==> config.mk <==
export PLATFORM = ihp-sg13g2
export DESIGN_NAME = prq_match_table
export DESIGN_NICKNAME = d
export VERILOG_FILES = /design/src/rtl/prq_pkg.sv /design/src/rtl/prq_first_match.sv /design/src/rtl/prq_match_table.sv
export SDC_FILE = /design/constraint.sdc
export NUM_CORES = 2
export LEC_CHECK = 0
export BUFFER_PORTS_ARGS = -buffer_cell sg13g2_buf_2
export CORE_AREA = 20 20 646 649
export DETAILED_ROUTE_END_ITERATION = 8
export DIE_AREA = 0 0 666 669
export SYNTH_ARGS = -nofsm -noshare
export SYNTH_HDL_FRONTEND = slang
export SYNTH_HIERARCHICAL = 1
export SYNTH_SLANG_ARGS = --single-unit
==> constraint.sdc <==
create_clock -name clk -period 3.1 [get_ports clk]
set_input_delay 0.62 -clock clk [delete_from_list [all_inputs] [get_ports clk]]
set_output_delay 0.62 -clock clk [all_outputs]
set_load 0.01 [all_outputs]
==> src/rtl/prq_pkg.sv <==
// Shared types for the posted-receive-queue matcher: FSM states, entry layout
// at the default widths, and the default sizing constants.
package prq_pkg;

    localparam int PRQ_DEPTH     = 16;
    localparam int PRQ_COMM_BIT  = 4;
    localparam int PRQ_RANK_BIT  = 8;
    localparam int PRQ_TAG_BIT   = 8;
    localparam int PRQ_PTR_WIDTH = 32;

    typedef enum logic [1:0] {
        IDLE  = 2'd0,
        MATCH = 2'd1,
        RESP  = 2'd2
    } prq_state_e;

    // Entry layout at default widths; the top re-declares it with its own widths.
    typedef struct packed {
        logic                     valid;
        logic [PRQ_COMM_BIT-1:0]  comm;
        logic [PRQ_RANK_BIT-1:0]  src;
        logic [PRQ_TAG_BIT-1:0]   tag;
        logic                     src_any;
        logic                     tag_any;
        logic [PRQ_PTR_WIDTH-1:0] ptr;
    } prq_entry_t;

endpackage

==> src/rtl/prq_first_match.sv <==
// Lowest-set-bit priority encoder over the per-entry hit vector; index 0 is
// the oldest entry, so the lowest set bit is the MPI-order winner.
module prq_first_match #(
    parameter int DEPTH = 16,
    parameter int IDX_W = (DEPTH > 1) ? $clog2(DEPTH) : 1
) (
    input  logic [DEPTH-1:0] hit_i,
    output logic [IDX_W-1:0] idx_o,
    output logic             any_o
);

    always_comb begin
        idx_o = '0;
        any_o = |hit_i;
        for (int i = DEPTH - 1; i >= 0; i--) begin
            if (hit_i[i]) idx_o = IDX_W'(i);
        end
    end

endmodule

==> src/rtl/prq_match_table.sv <==
// Posted-receive match table: ordered entry array with compaction on hit,
// wildcard source/tag matching and a three-state lookup FSM.
module prq_match_table
    import prq_pkg::*;
#(
    parameter int DEPTH     = PRQ_DEPTH,
    parameter int COMM_BIT  = PRQ_COMM_BIT,
    parameter int RANK_BIT  = PRQ_RANK_BIT,
    parameter int TAG_BIT   = PRQ_TAG_BIT,
    parameter int PTR_WIDTH = PRQ_PTR_WIDTH,
    parameter int CNT_W     = $clog2(DEPTH + 1)
) (
    input  logic                 clk,
    input  logic                 rst,
    input  logic                 ins_valid,
    output logic                 ins_ready,
    input  logic [COMM_BIT-1:0]  ins_comm,
    input  logic [RANK_BIT-1:0]  ins_src,
    input  logic [TAG_BIT-1:0]   ins_tag,
    input  logic                 ins_src_any,
    input  logic                 ins_tag_any,
    input  logic [PTR_WIDTH-1:0] ins_ptr,
    input  logic                 find_valid,
    output logic                 find_ready,
    input  logic [COMM_BIT-1:0]  find_comm,
    input  logic [RANK_BIT-1:0]  find_src,
    input  logic [TAG_BIT-1:0]   find_tag,
    output logic                 res_valid,
    output logic                 res_found,
    output logic [PTR_WIDTH-1:0] res_ptr,
    output logic [CNT_W-1:0]     count,
    output logic                 empty,
    output logic                 full,
    output logic                 ins_drop
);

    localparam int IDX_W = (DEPTH > 1) ? $clog2(DEPTH) : 1;

    typedef struct packed {
        logic                 valid;
        logic [COMM_BIT-1:0]  comm;
        logic [RANK_BIT-1:0]  src;
        logic [TAG_BIT-1:0]   tag;
        logic                 src_any;
        logic                 tag_any;
        logic [PTR_WIDTH-1:0] ptr;
    } entry_t;

    entry_t               tbl_q [DEPTH];
    entry_t               tbl_d [DEPTH];
    entry_t               new_entry;
    prq_state_e           state_q, state_d;
    logic [COMM_BIT-1:0]  env_comm_q;
    logic [RANK_BIT-1:0]  env_src_q;
    logic [TAG_BIT-1:0]   env_tag_q;
    logic [CNT_W-1:0]     count_q, count_d, wr_idx;
    logic                 res_found_q;
    logic [PTR_WIDTH-1:0] res_ptr_q;
    logic                 ins_drop_q;
    logic [DEPTH-1:0]     hit_vec;
    logic [IDX_W-1:0]     hit_idx;
    logic                 hit_any;
    logic                 ins_fire, rm;

    assign full      = (count_q == CNT_W'(DEPTH));
    assign empty     = (count_q == '0);
    assign ins_ready = !full;
    assign ins_fire  = ins_valid && !full;
    assign rm        = (state_q == MATCH) && hit_any;
    assign count     = count_q;
    assign res_found = res_found_q;
    assign res_ptr   = res_ptr_q;
    assign ins_drop  = ins_drop_q;

    always_comb begin
        for (int i = 0; i < DEPTH; i++) begin
            hit_vec[i] = tbl_q[i].valid && (tbl_q[i].comm == env_comm_q)
                      && (tbl_q[i].src_any || (tbl_q[i].src == env_src_q))
                      && (tbl_q[i].tag_any || (tbl_q[i].tag == env_tag_q));
        end
    end

    prq_first_match #(.DEPTH(DEPTH), .IDX_W(IDX_W)) u_first_match (
        .hit_i (hit_vec),
        .idx_o (hit_idx),
        .any_o (hit_any)
    );

    // Compaction first, then the insert lands on the first free slot of the
    // compacted array, so a same-edge insert/remove keeps the array dense.
    always_comb begin
        new_entry = '{valid: 1'b1, comm: ins_comm, src: ins_src, tag: ins_tag,
                      src_any: ins_src_any, tag_any: ins_tag_any, ptr: ins_ptr};
        wr_idx    = rm ? count_q - CNT_W'(1) : count_q;
        for (int i = 0; i < DEPTH; i++) begin
            tbl_d[i] = tbl_q[i];
            if (rm && (i >= int'(hit_idx))) begin
                if (i < DEPTH - 1) tbl_d[i] = tbl_q[(i < DEPTH - 1) ? i + 1 : i];
                else               tbl_d[i] = '0;
            end
            if (ins_fire && (CNT_W'(i) == wr_idx)) tbl_d[i] = new_entry;
        end
        count_d = count_q + (ins_fire ? CNT_W'(1) : '0) - (rm ? CNT_W'(1) : '0);
    end

    always_comb begin
        state_d = state_q;
        unique case (state_q)
            IDLE:    if (find_valid) state_d = MATCH;
            MATCH:   state_d = RESP;
            RESP:    state_d = IDLE;
            default: state_d = IDLE;
        endcase
    end

    always_comb begin
        find_ready = (state_q == IDLE);
        res_valid  = (state_q == RESP);
    end

    always_ff @(posedge clk) begin
        if (rst) begin
            state_q     <= IDLE;
            count_q     <= '0;
            env_comm_q  <= '0;
            env_src_q   <= '0;
            env_tag_q   <= '0;
            res_found_q <= 1'b0;
            res_ptr_q   <= '0;
            ins_drop_q  <= 1'b0;
            for (int i = 0; i < DEPTH; i++) tbl_q[i] <= '0;
        end else begin
            state_q    <= state_d;
            count_q    <= count_d;
            ins_drop_q <= ins_valid && full;
            for (int i = 0; i < DEPTH; i++) tbl_q[i] <= tbl_d[i];
            if (state_q == IDLE && find_valid) begin
                env_comm_q <= find_comm;
                env_src_q  <= find_src;
                env_tag_q  <= find_tag;
            end
            if (state_q == MATCH) begin
                res_found_q <= hit_any;
                res_ptr_q   <= hit_any ? tbl_q[hit_idx].ptr : '0;
            end else if (state_q == RESP) begin
                res_found_q <= 1'b0;
                res_ptr_q   <= '0;
            end
        end
    end

endmodule

==> impl_metrics.csv <==
group,metric,value,unit
run_status,status,"finished with violations",
run_status,violations,"fanout limit",
drt,drt_iter0_drc,3640,
synth,syn_inst,6305,
cts,cts_hold_buffers,0,
run,drv_cap,0,
cts,cts_tree,"built",
timing,fanout_violations,1,
global_routing,grt_use_total,8.29,%
placement,place_area,0.121,mm^2
drt,ant_nets,0,
drt,first_pass_iters,5,
timing,worst_pin_slew,0.685,ns
final_layout,area_growth,19.0,%
worst_setup_path,worstSetupPathType,"reg2reg",
drt,wl_metal4,17700,um
worst_setup_path,r2r-start,"env_tag_q[5]$_SDFFE_PP0P_",
global_routing,overflow,0,
synth,synth.yosys.seq_area_share,42.2,%
cts,cts_root_buf,"buf_16",
timing,final.min_clock_period,2.96,ns
worst_setup_path,reg2reg_to,"res_ptr[8]$_SDFFE_PP0P_",
final_layout,drive_gt1_share,16.6,%
synth,synth_top_area_share,42.2,%
global_routing,grt_pass1_vias,50300,
worst_setup_path,reg2reg_slack,0.14,ns
floorplan,dieWidth,666,um
cts,clkSinkCount,941,
worst_setup_path,worstPathMaxFanout,7,
synth,ys_top_cells_by_area,"dfrbpq_1 (42%), mux2_1 (9.2%), nor2_1 (7.5%)",
power,vdd_drop_max,4.89,mV
final_layout,multi_input_area,0.0519,mm^2
timing,clock.fmax,0.338,GHz
timing,setup_slack,0.144,ns
timing,setup_viol,0,
timing,slew_headroom,72.7,%
power,p_leak,17.1,uW
synth,synth.largest_area_cell,"dfrbpq_1",
floorplan,die_h,669,um
placement,gp_congestion,0.507,
drt,dr_wl_metal3,131000,um
timing,final_max_slew_viol_count,0,
cts,clockBufferDepth,4,
synth,syn_area_per_cell,17.3,um^2
timing,final.setup.tns,0,ns
synth,yosysWarnings,4,
worst_setup_path,start_kind,"register",
synth,ys.flop_type,"dfrbpq_1",
final_layout,final_cell_area,0.130,mm^2
drt,vias_per_cell,6.39,
synth,synthDistinctLibCells,40,
floorplan,rows,165,
worst_hold_path,min_to,"tbl_q[15][26]$_SDFFE_PP0P_",
power,cellPowerDensity,244,mW/mm^2
drt,drt-total-wl,296000,um
worst_hold_path,hold_depth,2,
final_layout,fill_cells,24900,
timing,hold_viol,0,
global_routing,grt_first_pass_wirelength,422000,um
placement,place_ws,-0.119,ns
worst_setup_path,crit_arrival,3.26,ns
floorplan,io_pins,122,
drt,route.vias.total,51400,
global_routing,grt_max_degree,17,
final_layout,fin_nets,8118,
final_layout,ff_latch_area,0.0461,mm^2
floorplan,die_area,0.446,mm^2
drt,wl_metal2,147000,um
worst_setup_path,worstSetupEndpointType,"register",
placement,io_buffers,121,
cts,clk_latency,0.44,ns
timing,clock_skew,0.0263,ns
worst_hold_path,hold_start,"tbl_q[15][26]$_SDFFE_PP0P_",
cts,path_clk_slew,0.02,ns
synth,ys_top_cells_by_count,"nor2_1 (1136), dfrbpq_1 (941), o21ai_1 (786)",
floorplan,start_util,28.0,%
worst_setup_path,worstPathRequired,3.40,ns
placement,dpl.hpwl,232000,um
global_routing,antenna_found_initial,8,
synth,ys_seq_elements,941,
floorplan,nWellTaps,0,
drt,drcViolationCount,0,
floorplan,core,0.390,mm^2
synth,yosysMostFrequentCell,"nor2_1",
cts,numCtsBuffers,167,
timing,finalCritPeriodShare,95.4,%
drt,wl_per_cell,36.8,um
power,finalPower,31700,uW
worst_setup_path,rr_worst_depth,18,
cts,h-tree-depth,5,
worst_hold_path,hold_path.class,"reg2reg",
synth,syn_area,0.109,mm^2
## logic make-up (layout without fill, tap and decap cells)
logic type | after synthesis | after routing | share of synthesized area [%]
AND/OR/NAND/NOR | 2178 | 2178 | 17.8
AO/OA/AOI/OAI | 1450 | 1450 | 12.9
flip-flops | 941 | 941 | 42.2
buffers and inverters | 771 | 1575 | 10.7
multiplexers | 638 | 638 | 12.1
XOR/XNOR | 326 | 326 | 4.33
other | 1 | 942 | 0.00664
## state kept, by name (all words and copies together) (netlist names)
register,flops
count,5
env_comm_q,4
env_src_q,8
env_tag_q,8
ins_drop,1
res_found,1
res_ptr,32
state_q,2
tbl_q,880
## layer usage
metal | vias up | share of wire [%] | global-route usage [%]
Metal1 | 25100 | - | -
Metal2 | 24100 | 50 | 20.0
Metal3 | 2140 | 44 | 13.3
Metal4 | 54 | 6.0 | 0.488
Metal5 | - | 0.19 | 0.0173
## critical path, stage by stage, from the launching register on
cell and delay, ns:
dfrbpq_2 0.26, buf_1 0.15, xor2_1 0.09, nor4_1 0.19, a21oi_1 0.13, nor3_1 0.14, buf_4 0.16, nor2_1 0.05
o21ai_1 0.06, nand3b_1 0.17, a21oi_2 0.16, buf_8 0.13, buf_8 0.09, buf_1 0.18, mux4_1 0.28, mux2_1 0.15
a221oi_1 0.22, buf_2 0.16, nor2_1 0.05
## cell type report
| cell class | instances | share of cell area [%] |
|---|---|---|
| Multi-Input combinational cell | 4592 | 39.9 |
| Tie cell | 941 | 5.25 |
| Clock buffer | 178 | 6.19 |
| Timing Repair Buffer | 1348 | 13.0 |
| Antenna cell | 1 | 0.00418 |
| Sequential cell | 941 | 35.4 |
| Inverter | 49 | 0.208 |
## cells in the final DEF (no fill, tap or decap), types with 5 or more instances in the layout
master    count
nor2_2      123
dfrbpq_2     16
mux2_1      553
dfrbpq_1    925
buf_2       318
buf_16      210
and2_1       78
nand2b_1     87
nor2_1     1135
nor3_1       67
tiehi       941
a21oi_1     462
o21ai_1     786
nor3_2      189
mux4_1       85
or2_1        10
a21o_1        5
nor2b_1     131
inv_1        47
a22oi_1      22
nor4_2       21
buf_8       256
xnor2_1      19
nand3b_1     59
buf_1       576
a221oi_1    151
a21oi_2      24
nand3_1      98
buf_4       166
xor2_1      307
nor4_1       52
nand2_1     111
## how the worst max path moves through the flow
stage	startpoint	cells past startpoint	to
2_1_floorplan	env_comm_q[2]$_SDFFE_PP0P_	17	res_ptr[10]$_SDFFE_PP0P_
4_1_cts	env_tag_q[7]$_SDFFE_PP0P_	19	res_ptr[29]$_SDFFE_PP0P_
3_5_place_dp	env_tag_q[2]$_SDFFE_PP0P_	21	tbl_q[1][31]$_SDFFE_PP0P_
6_report	env_tag_q[5]$_SDFFE_PP0P_	18	res_ptr[8]$_SDFFE_PP0P_
5_1_grt	env_tag_q[0]$_SDFFE_PP0P_	19	res_ptr[29]$_SDFFE_PP0P_
3_3_place_gp	env_tag_q[2]$_SDFFE_PP0P_	17	res_ptr[29]$_SDFFE_PP0P_
## timing repair
action / CTS / global route
gates resized for setup: 29 / 67
endpoints found under the setup margin: 584 / 755
pin swaps: 6 / 19
setup buffers: 6 / 21
## report_power, final
part	switching, uW	internal (uW)
clock network	4180	8330
registers	160	16800
logic	1320	896
## stage by stage
step / util [%] / hold slack (ns) / cells
finish: 33.4 / 0.314 / 8050
global route: 33.4 / 0.229 / 8050
CTS: 33.2 / 0.197 / 8028
detailed placement: 31.1 / 0.308 / 7844
global placement: 31.1 / 0.299 / 7839
floorplan: - / 0.288 / 7245
Note: power is estimated with default switching activity, not from simulation.
